<file path="config.mk">
export PLATFORM = ihp-sg13g2
export DESIGN_NAME = vga_timing_gen_flat
export DESIGN_NICKNAME = d
export VERILOG_FILES = /design/src/rtl/vga_timing_pkg.sv /design/src/rtl/vga_timing_if.sv /design/src/rtl/vga_pix_tick.sv /design/src/rtl/vga_timing_gen.sv /design/src/flat_wrapper.sv
export SDC_FILE = /design/constraint.sdc
export NUM_CORES = 1
export LEC_CHECK = 0
export BUFFER_PORTS_ARGS = -buffer_cell sg13g2_buf_1
export CAP_MARGIN = 0
export CORE_MARGIN = 20
export CORE_UTILIZATION = 50
export CTS_BUF_LIST = sg13g2_buf_4 sg13g2_buf_8
export CTS_CLUSTER_SIZE = 4
export DETAILED_ROUTE_END_ITERATION = 16
export HOLD_SLACK_MARGIN = 0.05
export MAX_ROUTING_LAYER = Metal4
export PLACE_DENSITY = 0.84
export SYNTH_ARGS = -nofsm -noshare
export SYNTH_HDL_FRONTEND = slang
export SYNTH_SLANG_ARGS = --single-unit
export TNS_END_PERCENT = 100
</file>
<file path="constraint.sdc">
create_clock -name clk -period 2.4 [get_ports clk]
set_input_delay 0.12 -clock clk [delete_from_list [all_inputs] [get_ports clk]]
set_output_delay 0.12 -clock clk [all_outputs]
set_load 0.01 [all_outputs]
</file>
<file path="src/rtl/vga_timing_pkg.sv">
// rtl/vga_timing_pkg.sv - shared constants and types for the VGA timing generator
package vga_timing_pkg;

  localparam int CNT_W   = 10;
  localparam int CNT_MAX = 1 << CNT_W;

  // 640x480@60 from a 100 MHz system clock
  localparam int DEF_CLK_DIV  = 4;
  localparam int DEF_H_SYNC   = 96;
  localparam int DEF_H_BP     = 48;
  localparam int DEF_H_ACTIVE = 640;
  localparam int DEF_H_FP     = 16;
  localparam int DEF_V_SYNC   = 2;
  localparam int DEF_V_BP     = 33;
  localparam int DEF_V_ACTIVE = 480;
  localparam int DEF_V_FP     = 10;

  localparam int DEF_H_TOTAL     = DEF_H_SYNC + DEF_H_BP + DEF_H_ACTIVE + DEF_H_FP;
  localparam int DEF_V_TOTAL     = DEF_V_SYNC + DEF_V_BP + DEF_V_ACTIVE + DEF_V_FP;
  localparam int DEF_H_ACT_START = DEF_H_SYNC + DEF_H_BP;
  localparam int DEF_V_ACT_START = DEF_V_SYNC + DEF_V_BP;

  typedef logic [CNT_W-1:0] cnt_t;

  typedef struct packed {
    logic hsync;
    logic vsync;
    logic active;
    cnt_t x;
    cnt_t y;
  } vga_decode_t;

endpackage

</file>
<file path="src/rtl/vga_timing_if.sv">
// rtl/vga_timing_if.sv - timing bundle from the generator to the colour/sync stage
interface vga_timing_if;

  logic                            pix_en;
  logic [vga_timing_pkg::CNT_W-1:0] h_count;
  logic [vga_timing_pkg::CNT_W-1:0] v_count;
  logic                            hsync;
  logic                            vsync;
  logic                            active;
  logic [vga_timing_pkg::CNT_W-1:0] x;
  logic [vga_timing_pkg::CNT_W-1:0] y;
  logic                            line_start;
  logic                            frame_start;

  modport master (
    output pix_en, h_count, v_count, hsync, vsync, active, x, y, line_start, frame_start
  );

  modport slave (
    input pix_en, h_count, v_count, hsync, vsync, active, x, y, line_start, frame_start
  );

endinterface

</file>
<file path="src/rtl/vga_pix_tick.sv">
// rtl/vga_pix_tick.sv - system-clock divider producing the registered pixel-enable strobe
module vga_pix_tick #(
  parameter int CLK_DIV = 4
) (
  input  logic clk,
  input  logic rst_n,
  output logic pix_en_o
);

  localparam int DW = (CLK_DIV > 1) ? $clog2(CLK_DIV) : 1;
  localparam logic [DW-1:0] DIV_LAST = DW'(CLK_DIV - 1);

  generate
    if (CLK_DIV < 1) begin : g_bad_div
      $error("vga_pix_tick: CLK_DIV must be at least 1");
    end
  endgenerate

  logic [DW-1:0] div_cnt_q, div_cnt_d;
  logic          pix_en_q, pix_en_d;

  // Registered strobe keeps pix_en low in reset even when CLK_DIV is 1
  always_comb begin
    div_cnt_d = (div_cnt_q == DIV_LAST) ? '0 : div_cnt_q + 1'b1;
    pix_en_d  = (div_cnt_q == DIV_LAST);
  end

  always_ff @(posedge clk) begin
    if (!rst_n) begin
      div_cnt_q <= '0;
      pix_en_q  <= 1'b0;
    end else begin
      div_cnt_q <= div_cnt_d;
      pix_en_q  <= pix_en_d;
    end
  end

  assign pix_en_o = pix_en_q;

endmodule

</file>
<file path="src/rtl/vga_timing_gen.sv">
// rtl/vga_timing_gen.sv - horizontal/vertical counters with registered sync, window and coordinate decode
module vga_timing_gen
  import vga_timing_pkg::*;
#(
  parameter int CLK_DIV  = DEF_CLK_DIV,
  parameter int H_SYNC   = DEF_H_SYNC,
  parameter int H_BP     = DEF_H_BP,
  parameter int H_ACTIVE = DEF_H_ACTIVE,
  parameter int H_FP     = DEF_H_FP,
  parameter int V_SYNC   = DEF_V_SYNC,
  parameter int V_BP     = DEF_V_BP,
  parameter int V_ACTIVE = DEF_V_ACTIVE,
  parameter int V_FP     = DEF_V_FP
) (
  input  logic         clk,
  input  logic         rst_n,
  vga_timing_if.master vga_o
);

  localparam int H_TOTAL     = H_SYNC + H_BP + H_ACTIVE + H_FP;
  localparam int V_TOTAL     = V_SYNC + V_BP + V_ACTIVE + V_FP;
  localparam int H_ACT_START = H_SYNC + H_BP;
  localparam int V_ACT_START = V_SYNC + V_BP;

  localparam cnt_t H_LAST      = cnt_t'(H_TOTAL - 1);
  localparam cnt_t V_LAST      = cnt_t'(V_TOTAL - 1);
  localparam cnt_t H_SYNC_END  = cnt_t'(H_SYNC);
  localparam cnt_t V_SYNC_END  = cnt_t'(V_SYNC);
  localparam cnt_t H_ACT_FIRST = cnt_t'(H_ACT_START);
  localparam cnt_t H_ACT_LAST  = cnt_t'(H_ACT_START + H_ACTIVE - 1);
  localparam cnt_t V_ACT_FIRST = cnt_t'(V_ACT_START);
  localparam cnt_t V_ACT_LAST  = cnt_t'(V_ACT_START + V_ACTIVE - 1);

  generate
    if (H_TOTAL > CNT_MAX) begin : g_h_too_long
      $error("vga_timing_gen: H_TOTAL exceeds the counter range");
    end
    if (V_TOTAL > CNT_MAX) begin : g_v_too_long
      $error("vga_timing_gen: V_TOTAL exceeds the counter range");
    end
  endgenerate

  logic        pix_en;
  cnt_t        h_q, h_d, v_q, v_d;
  logic        h_wrap, v_wrap;
  vga_decode_t dec_q, dec_d;
  logic        line_start_q, line_start_d;
  logic        frame_start_q, frame_start_d;

  vga_pix_tick #(
    .CLK_DIV(CLK_DIV)
  ) u_pix_tick (
    .clk     (clk),
    .rst_n   (rst_n),
    .pix_en_o(pix_en)
  );

  // Decode runs on the next-state counters so outputs line up with h_q/v_q
  always_comb begin
    h_d    = h_q;
    v_d    = v_q;
    h_wrap = (h_q == H_LAST);
    v_wrap = (v_q == V_LAST);
    if (pix_en) begin
      if (h_wrap) begin
        h_d = '0;
        v_d = v_wrap ? '0 : v_q + 1'b1;
      end else begin
        h_d = h_q + 1'b1;
      end
    end
    line_start_d  = pix_en && h_wrap;
    frame_start_d = pix_en && h_wrap && v_wrap;
    dec_d.hsync   = (h_d >= H_SYNC_END);
    dec_d.vsync   = (v_d >= V_SYNC_END);
    dec_d.active  = (h_d >= H_ACT_FIRST) && (h_d <= H_ACT_LAST) &&
                    (v_d >= V_ACT_FIRST) && (v_d <= V_ACT_LAST);
    dec_d.x       = dec_d.active ? h_d - H_ACT_FIRST : '0;
    dec_d.y       = dec_d.active ? v_d - V_ACT_FIRST : '0;
  end

  always_ff @(posedge clk) begin
    if (!rst_n) begin
      h_q           <= '0;
      v_q           <= '0;
      dec_q         <= '0;
      line_start_q  <= 1'b0;
      frame_start_q <= 1'b0;
    end else begin
      h_q           <= h_d;
      v_q           <= v_d;
      dec_q         <= dec_d;
      line_start_q  <= line_start_d;
      frame_start_q <= frame_start_d;
    end
  end

  assign vga_o.pix_en      = pix_en;
  assign vga_o.h_count     = h_q;
  assign vga_o.v_count     = v_q;
  assign vga_o.hsync       = dec_q.hsync;
  assign vga_o.vsync       = dec_q.vsync;
  assign vga_o.active      = dec_q.active;
  assign vga_o.x           = dec_q.x;
  assign vga_o.y           = dec_q.y;
  assign vga_o.line_start  = line_start_q;
  assign vga_o.frame_start = frame_start_q;

endmodule

</file>
<file path="src/flat_wrapper.sv">
// flat-port wrapper written by rule: the top's interface ports become plain ports
module vga_timing_gen_flat import vga_timing_pkg::*;
#(
  parameter int CLK_DIV  = DEF_CLK_DIV,
  parameter int H_SYNC   = DEF_H_SYNC,
  parameter int H_BP     = DEF_H_BP,
  parameter int H_ACTIVE = DEF_H_ACTIVE,
  parameter int H_FP     = DEF_H_FP,
  parameter int V_SYNC   = DEF_V_SYNC,
  parameter int V_BP     = DEF_V_BP,
  parameter int V_ACTIVE = DEF_V_ACTIVE,
  parameter int V_FP     = DEF_V_FP
)
  (clk, rst_n, vga_o_pix_en, vga_o_h_count, vga_o_v_count, vga_o_hsync, vga_o_vsync, vga_o_active, vga_o_x, vga_o_y, vga_o_line_start, vga_o_frame_start);
  vga_timing_if vga_o_i ();
  input  logic clk;
  input  logic rst_n;
  output wire logic [$bits(vga_o_i.pix_en)-1:0] vga_o_pix_en;
  output wire logic [$bits(vga_o_i.h_count)-1:0] vga_o_h_count;
  output wire logic [$bits(vga_o_i.v_count)-1:0] vga_o_v_count;
  output wire logic [$bits(vga_o_i.hsync)-1:0] vga_o_hsync;
  output wire logic [$bits(vga_o_i.vsync)-1:0] vga_o_vsync;
  output wire logic [$bits(vga_o_i.active)-1:0] vga_o_active;
  output wire logic [$bits(vga_o_i.x)-1:0] vga_o_x;
  output wire logic [$bits(vga_o_i.y)-1:0] vga_o_y;
  output wire logic [$bits(vga_o_i.line_start)-1:0] vga_o_line_start;
  output wire logic [$bits(vga_o_i.frame_start)-1:0] vga_o_frame_start;
  assign vga_o_pix_en = vga_o_i.pix_en;
  assign vga_o_h_count = vga_o_i.h_count;
  assign vga_o_v_count = vga_o_i.v_count;
  assign vga_o_hsync = vga_o_i.hsync;
  assign vga_o_vsync = vga_o_i.vsync;
  assign vga_o_active = vga_o_i.active;
  assign vga_o_x = vga_o_i.x;
  assign vga_o_y = vga_o_i.y;
  assign vga_o_line_start = vga_o_i.line_start;
  assign vga_o_frame_start = vga_o_i.frame_start;
  vga_timing_gen #(.CLK_DIV(CLK_DIV), .H_SYNC(H_SYNC), .H_BP(H_BP), .H_ACTIVE(H_ACTIVE), .H_FP(H_FP), .V_SYNC(V_SYNC), .V_BP(V_BP), .V_ACTIVE(V_ACTIVE), .V_FP(V_FP)) u_core (.clk(clk), .rst_n(rst_n), .vga_o(vga_o_i));
endmodule
</file>
==> results_dict.tcl, run 1 <==
set metrics [dict create \
    status "completed" \
    r2r_start "u_core.u_pix_tick.pix_en_o" \
    cts_tree "done" \
    worstPathRequired_ns 2.51 \
    clk_pin_slew_worst_paths_ns 0.04 \
    max_clock_freq_mhz 452 \
    gp_congestion 0.604 \
    coreArea_um2 8580 \
    hold_violations 0 \
    dr_wl_metal3_um 3590 \
    path_buf_inv 2 \
    post-place-cells 362 \
    stdcell_count 371 \
    io_pins 48 \
    path_max_fanout 7 \
    stdcell_area_um2 5330 \
    slowest_stage "a221oi_1" \
    wire_per_inst_um 21.7 \
    yosys_register_bits 48 \
    reg2regPathDepth 9 \
    fillers 460 \
    numCtsBuffers 9 \
    rsz0062_at_grt "false" \
    crit_top_cell "buf_1" \
    ir_drop_v 0.00146 \
    fin_crit_ns 2.21 \
    skew_ns 0.00845 \
    slew_viol_final 0 \
    avgSynthCellArea_um2 17.1 \
    fin_util_pct 62.1 \
    finalCritPeriodShare_pct 92.1 \
    finalWorstSetupSlack_ns 0.190 \
    layout.nets 375 \
    cpPeakStageDelay_ns 0.37 \
    grt_pass1_wl_um 12900 \
    finalSetupViolations 0 \
    clk_path_buf_depth 2 \
    yosys_warnings 1 \
    vias 2060 \
    worstPathCellList "nand4_1 -> or4_1 -> buf_1 -> nor4_2 -> xnor2_1 -> a21oi_1 -> a221oi_1 -> buf_1 -> and3_1" \
    post-place-ws_ns 0.243 \
    holdCritStartpoint "rst_n" \
    tap_cells 0 \
    syn-cell-area_um2 4520 \
    leakagePower_nw 218 \
    drtAntennaViolNets 0 \
    clkLatencyLatePin_ns 0.23 \
    synth_cells 264 \
    reg2reg_to "u_core.vga_o.x[4]" \
    ys_seq_area_share_pct 52.0 \
    io_buffers 47 \
    clock_sinks 48 \
    wl_metal2_um 4250 \
    place_area_um2 5200 \
    placementRows 24 \
    root_buffer "buf_4" \
    hold_path.class "in2reg" \
    htreeDepth 3 \
    power_mw 1.41 \
    hpwl_um 6460 \
    ff2ff_setup_slack_ns 0.19 \
    route.detailed.drc 0 \
    crit_path_end_kind "flop" \
    path_class "reg2reg" \
    die_y_um 135 \
    crit_family "simple AND/OR/NAND/NOR gates" \
    metal4_length_um 213 \
    hold_slack_ns 0.153 \
    cts_setup_buffers 0 \
    drt_iter0_drc 147 \
    grt_pass1_vias 2058 \
    diodes 0 \
    cts_resized 0 \
    gr-total-overflow 0 \
    grtUsageTotal_pct 8.87 \
    fin_tns_setup_ns 0 \
    holdPathEnd "u_core.vga_o.x[7]" \
    power_density_nw_per_um2 264 \
    firstDrtPassIters 4 \
    worst_ep_arrival_time_ns 2.32 \
    slew_headroom_pct 83.1 \
    fp.dieW_um 135 \
    antenna_found_initial 0 \
    yosys.cell_types.count 33 \
    holdPathStages 2 \
    holdBufCountCts 0 \
    die_area_um2 18200 \
    cap_violations 0 \
    tightest_slew_ns 0.423 \
    drt_wl_total_um 8050 \
    drive_gt1_share_pct 3.23 \
    area_growth_pct 17.9 \
    grt_max_degree 9 \
    start_util_pct 52.7 \
    top_layer_used "Metal4" \
    crit_path_start_kind "flop" \
    drv_fanout 0 \
    vias_per_cell 5.55 \
]
logic make-up after synthesis:
kind of cell	share of synthesized area (%)
AOI/OAI and AO/OA	7.58
other	0.321
and+or+nand+nor	25.6
DFF	52.0
xor gates and xnor gates	7.71
buffers and inverters	4.74
muxes	2.01
report_power, final:
group | internal [mW] | total (mW) | switching [mW]
logic | 0.00453 | 0.0233 | 0.0188
registers | 1.08 | 1.09 | 0.00244
clock network | 0.138 | 0.297 | 0.160
total | 1.23 | 1.41 | 0.181
worst reg2reg max path, delay by kind of cell, from the launching register on:
kind            cells  stage delay [ns]
compound gates      2             0.46
flops               1             0.25
simple gates        4             0.87
xor+xnor            1             0.15
buf+inv             2             0.36
registers in the layout (all words and copies together), names as in the netlist, 2 cells and up:
| register | count |
|---|---|
| u_core.vga_o.h_count | 10 |
| u_core.vga_o.v_count | 10 |
| u_core.vga_o.x | 10 |
| u_core.vga_o.y | 10 |
| u_core.u_pix_tick.div_cnt_q | 2 |
layout by cell type, fill, tap and decap left out, types with 9 or more instances in the layout:
cell type,count
buf_1,71
dfrbpq_1,48
tiehi,48
nor2_1,37
and2_1,17
o21ai_1,16
nand2_1,15
xnor2_1,13
and3_1,12
xor2_1,11
a21oi_1,9
buf_4,9
layer usage:
layer	track usage, %	up-vias
Metal2	16.7	913
Metal3	9.63	55
Metal5	-	-
Metal1	-	1092
Metal4	0	0
synth_stat cells (all sizes together):
cell | n | area [um2]
nand3 | 7 | 63.5
nor2b | 1 | 9.07
xnor2 | 13 | 189
tielo | 1 | 7.26
a21oi | 9 | 81.6
and4 | 2 | 29.0
inv | 7 | 38.1
a21o | 2 | 25.4
nor3 | 8 | 79.8
buf | 20 | 176
mux2 | 5 | 90.7
a22oi | 3 | 32.5
nand3b | 2 | 25.4
o21ai | 16 | 145
dfrbpq | 48 | 2350
or4 | 4 | 58.1
nor2 | 37 | 269
nand2 | 16 | 120
or2 | 4 | 36.3
nand4 | 6 | 65.3
and3 | 12 | 152
nand2b | 3 | 27.2
tiehi | 1 | 7.26
xor2 | 11 | 160
nor4 | 3 | 43.5
and2 | 17 | 154
a221oi | 4 | 58.1
or3 | 2 | 25.4
worst max-delay path by stage:
stage,slack [ns],to,start,depth (start not counted)
finish,0.19,u_core.vga_o.x[4],u_core.u_pix_tick.pix_en_o,9
CTS,0.23,u_core.vga_o.x[4],u_core.u_pix_tick.pix_en_o,9
detailed placement,0.24,u_core.vga_o.x[4],u_core.u_pix_tick.pix_en_o,9
floorplan,0.63,u_core.vga_o.y[1],u_core.u_pix_tick.pix_en_o,10
global route,0.02,u_core.vga_o.x[4],u_core.u_pix_tick.pix_en_o,9
global placement,0.35,u_core.vga_o.x[4],u_core.u_pix_tick.pix_en_o,9
layout make-up:
type                       count  area [um2]  share of cell area, %
tie                           49         356                   6.67
multi-input combinational    187        1940                   36.4
clock buffer                   9         131                   2.45
sequential                    48        2350                   44.1
timing repair buffer          71         515                   9.67
inverter                       7        38.1                  0.715
Power figures use the tool's default switching activity.
==> inputs of run 2 (changes only) <==
ABC_AREA = 1   (was default)
==> results_dict.tcl, run 2 <==
set metrics [dict create \
    startpoint "u_core.vga_o.h_count[0]" \
    yosysMostFrequentCell "dfrbpq_1" \
    finalCritPeriodShare_pct 87.1 \
    cpPeakStageDelay_ns 0.24 \
    status "completed" \
    worst_ep_arrival_time_ns 2.19 \
    fin_crit_ns 2.09 \
    antenna_found_initial 0 \
    clock_sinks 48 \
    drt_wl_total_um 7340 \
    path_class "reg2reg" \
    tightest_slew_ns 0.232 \
    htreeDepth 3 \
    firstDrtPassIters 4 \
    path_buf_inv 3 \
    cap_violations 0 \
    slew_headroom_pct 90.7 \
    root_buffer "buf_4" \
    numCtsBuffers 9 \
    synth_cells 263 \
    diodes 0 \
    yosys-top-cells-count "dfrbpq_1 (48), nand2_1 (39), nor2_1 (36)" \
    grt_max_degree 9 \
    layout_commonest_cell "buf_1" \
    yosys.cell_types.count 29 \
    slowest_stage "nand3_1" \
    leakagePower_nw 224 \
    crit_path_start_kind "flop" \
    die_y_um 134 \
    holdBufCountCts 0 \
    slew_viol_final 0 \
    yosys_register_bits 48 \
    hold_slack_ns 0.128 \
    clkLatencyLatePin_ns 0.24 \
    path_max_fanout 8 \
    vias 1840 \
    syn-cell-area_um2 4380 \
    r2r_start "u_core.vga_o.h_count[0]" \
    reg2reg_to "u_core.vga_o.y[4]" \
    io_pins 48 \
    skew_ns 0.00377 \
    max_clock_freq_mhz 478 \
    crit_family "simple AND/OR/NAND/NOR gates" \
    worstPathRequired_ns 2.50 \
    die_area_um2 17900 \
    ir_drop_v 0.00171 \
    power_density_nw_per_um2 273 \
    avgSynthCellArea_um2 16.7 \
    wire_per_inst_um 19.9 \
    ff2ff_setup_slack_ns 0.31 \
    vias_per_cell 5.00 \
    io_buffers 47 \
    clk_path_buf_depth 2 \
    hpwl_um 6060 \
    fin_tns_setup_ns 0 \
    place_area_um2 5030 \
    drtAntennaViolNets 0 \
    finalSetupViolations 0 \
    area_growth_pct 17.8 \
    route.detailed.drc 0 \
    ys_seq_area_share_pct 53.7 \
    coreArea_um2 8450 \
    gp_congestion 0.608 \
    start_util_pct 51.9 \
    fp.dieW_um 134 \
    mostFrequentLayoutCells "buf_1 (55), dfrbpq_1 (48), tiehi (48)" \
    holdCritStartpoint "rst_n" \
    grt_pass1_wl_um 11600 \
    gr-total-overflow 0 \
    hold_violations 0 \
    drt_iter0_drc 127 \
    grt_pass1_vias 1926 \
    cts_setup_buffers 0 \
    crit_top_cell "nand2_1" \
    yosys_warnings 1 \
    rsz0062_at_grt "false" \
    placementRows 24 \
    cts_tree "done" \
    grtUsageTotal_pct 8.37 \
    drv_fanout 0 \
    tap_cells 0 \
    yosysTopAreaCellShare_pct 53.7 \
    yosysTopAreaCell "dfrbpq_1" \
    crit_path_end_kind "flop" \
    layout.nets 372 \
    stdcell_area_um2 5160 \
    hold_path.class "in2reg" \
    synth.top_cells.by_area "dfrbpq_1 (54%), nor3_2 (7.5%), nand2_1 (6.5%)" \
    reg2regPathDepth 15 \
    worstPathCellList "nand2_2 -> nor2_2 -> nand3_1 -> nor2_1 -> nand2_1 -> inv_1 -> nor2_2 -> inv_4 -> nand2_1 -> nor2_2 -> nand3_1 -> nand2_1 -> nand2_1 -> buf_1 -> nor3_2" \
    holdPathEnd "u_core.vga_o.vsync" \
    drive_gt1_share_pct 13.0 \
    cts_resized 0 \
    clk_pin_slew_worst_paths_ns 0.05 \
    synth_ff_type "dfrbpq_1" \
    holdPathStages 2 \
]
==> run 2: changes by cell type after synthesis, moves of 5 or more <==
| cell | previous run | this run |
|---|---|---|
| nor2_2 | 0 | 9 |
| inv_1 | 7 | 29 |
| and3_1 | 12 | 0 |
| nand2_1 | 15 | 39 |
| xor2_1 | 11 | 5 |
| o21ai_1 | 16 | 4 |
| buf_2 | 5 | 0 |
| mux2_1 | 5 | 0 |
| buf_1 | 12 | 2 |
| and2_1 | 17 | 2 |
| nor3_2 | 1 | 20 |
==> run 2: stage by stage <==
stage | setup WS, ns | std cells | utilization (%) | power [mW]
floorplan | 0.836 | 310 | - | 1.11
global placement | 0.433 | 359 | 59.6 | 1.12
detailed placement | 0.351 | 359 | 59.6 | 1.12
CTS | 0.330 | 368 | 61.1 | 1.42
global route | 0.126 | 368 | 61.1 | 1.45
finish | 0.309 | 368 | 61.1 | 1.41
==> run 2: cell families after synthesis <==
group	share of synthesized area, %
XOR/XNOR	5.30
AO/OA/AOI/OAI	2.77
other	0.331
flip-flops	53.7
AND/OR/NAND/NOR	31.8
buffers and inverters	6.09
==> run 2: final cells by class <==
class	count	area, um2
Clock buffer	9	131
Fill cell	456	3290
Inverter	31	176
Multi-Input combinational cell	176	1750
Sequential cell	48	2350
Tie cell	49	356
Timing Repair Buffer	55	399
==> run 2: where the power goes <==
group	internal, mW	switching [mW]	total [mW]
Combinational	0.00294	0.0169	0.0199
Clock	0.138	0.165	0.303
Sequential	1.08	0.00147	1.09
==> run 2: per-layer routing <==
| metal | wire [um] | global-route usage, % | up-vias |
|---|---|---|---|
| Metal1 | - | - | 1031 |
| Metal3 | 3070 | 9.04 | 29 |
| Metal5 | 0 | - | - |
| Metal2 | 4100 | 15.7 | 780 |
| Metal4 | 165 | 0.134 | 0 |
==> run 2: worst max path at each step <==
stage                     cells after the start                end  slack (ns)
after detailed placement                     15  u_core.vga_o.y[4]        0.35
after global routing                         15  u_core.vga_o.y[4]        0.13
final                                        15  u_core.vga_o.y[4]        0.31
after global placement                       15  u_core.vga_o.x[3]        0.43
after floorplan                              15  u_core.vga_o.x[0]        0.84
after CTS                                    15  u_core.vga_o.y[4]        0.33
==> inputs of run 3 (changes only) <==
RECOVER_POWER = 100   (was default)
==> results_dict.tcl, run 3 (synthesis results as in run 2) <==
set metrics [dict create \
    status "completed" \
    crit_top_cell "nand2_1" \
    rsz0062_at_grt "false" \
    clock_sinks 48 \
    grt_pass1_wl_um 11600 \
    numCtsBuffers 9 \
    holdCritStartpoint "rst_n" \
    post-place-cells 359 \
    crit_path_end_kind "flop" \
    reg2reg_to "u_core.vga_o.y[4]" \
    io_buffers 47 \
    wire_per_inst_um 20.0 \
    fin_tns_setup_ns 0 \
    drt_wl_total_um 7340 \
    multi_input_area_um2 1590 \
    tap_cells 0 \
    leakagePower_nw 231 \
    worstPathRequired_ns 2.49 \
    hold_violations 0 \
    clk_path_buf_depth 2 \
    stdcell_area_um2 5000 \
    worstPathCellList "nand2_2 -> nor2_2 -> nand3_1 -> nor2_1 -> nand2_1 -> inv_1 -> nor2_1 -> inv_4 -> nand2_1 -> nor2_1 -> nand3_1 -> nand2_1 -> nand2_1 -> buf_1 -> nor3_1" \
    cts_tree "done" \
    cts_resized 0 \
    die_area_um2 17900 \
    post-place-ws_ns 0.351 \
    slew_headroom_pct 91.2 \
    area_growth_pct 14.1 \
    hold_slack_ns 0.126 \
    grt_max_degree 9 \
    drtAntennaViolNets 0 \
    diodes 0 \
    gp_congestion 0.608 \
    vias 1888 \
    finalCritPeriodShare_pct 86.2 \
    crit_path_start_kind "flop" \
    firstDrtPassIters 4 \
    path_class "reg2reg" \
    reg2regPathDepth 15 \
    drv_fanout 0 \
    clk_pin_slew_worst_paths_ns 0.05 \
    drt_iter0_drc 108 \
    grt_pass1_vias 1926 \
    gr-total-overflow 0 \
    crit_family "simple AND/OR/NAND/NOR gates" \
    placementRows 24 \
    vias_per_cell 5.13 \
    start_util_pct 51.9 \
    fin_util_pct 59.2 \
    r2r_start "u_core.vga_o.h_count[0]" \
    grtUsageTotal_pct 8.37 \
    layout_commonest_cell "buf_1" \
    coreArea_um2 8450 \
    finalSetupViolations 0 \
    drive_gt1_share_pct 5.98 \
    hold_path.class "in2reg" \
    max_clock_freq_mhz 483 \
    cts_setup_buffers 0 \
    place_area_um2 5030 \
    ir_drop_v 0.00175 \
    holdPathEnd "u_core.vga_o.vsync" \
    layout.nets 372 \
    seqCellArea_um2 2350 \
    cap_violations 0 \
    power_density_nw_per_um2 281 \
    finalWorstSetupSlack_ns 0.330 \
    route.detailed.drc 0 \
    mostFrequentLayoutCells "buf_1 (55), dfrbpq_1 (48), tiehi (48)" \
    root_buffer "buf_4" \
    tightest_slew_ns 0.222 \
    slew_viol_final 0 \
    fillers 476 \
    htreeDepth 3 \
    antenna_found_initial 0 \
    worst_ep_arrival_time_ns 2.16 \
    holdBufCountCts 0 \
    hpwl_um 6060 \
    fp.dieW_um 134 \
    cpPeakStageDelay_ns 0.25 \
    path_buf_inv 3 \
    io_pins 48 \
    fin_crit_ns 2.07 \
    power_mw 1.41 \
    die_y_um 134 \
    path_max_fanout 8 \
    stdcell_count 368 \
    clkLatencyLatePin_ns 0.23 \
    ff2ff_setup_slack_ns 0.33 \
    holdPathStages 2 \
    skew_ns 0.00332 \
    slowest_stage "nand3_1" \
]
==> run 3: changes by cell type in the layout (fill, tap and decap cells not counted), moves of 5 or more <==
cell / before / now
nor3_2: 20 / 1
nor3_1: 5 / 24
nor2_1: 36 / 41
nor2_2: 9 / 4
==> run 3: layout make-up <==
class	count	area share [%]
inverters	31	3.52
clock buffers	9	2.61
repair buffers	55	7.99
flip-flops and latches	48	47.0
tie cells	49	7.11
multi-input cells	176	31.7
==> run 3: power by group <==
group / switching, mW / internal [mW] / total (mW)
logic: 0.0168 / 0.00294 / 0.0197
registers: 0.00147 / 1.08 / 1.09
clock network: 0.164 / 0.138 / 0.302
==> run 3: how the worst max path moves through the flow <==
stage / slack [ns] / start / endpoint / cells after the start
floorplan: 0.84 / u_core.u_pix_tick.pix_en_o / u_core.vga_o.x[0] / 15
global placement: 0.43 / u_core.vga_o.h_count[0] / u_core.vga_o.x[3] / 15
detailed placement: 0.35 / u_core.vga_o.h_count[0] / u_core.vga_o.y[4] / 15
CTS: 0.33 / u_core.vga_o.h_count[0] / u_core.vga_o.y[4] / 15
global route: 0.15 / u_core.vga_o.h_count[0] / u_core.vga_o.y[4] / 15
finish: 0.33 / u_core.vga_o.h_count[0] / u_core.vga_o.y[4] / 15
==> run 3: routing by layer <==
metal	track usage, %	part of all wire [%]	vias to the layer above	wire length, um
Metal1	-	-	1032	-
Metal2	15.7	54	806	3990
Metal3	9.04	42	50	3120
Metal4	0.134	3.2	0	236
Metal5	-	0	-	0
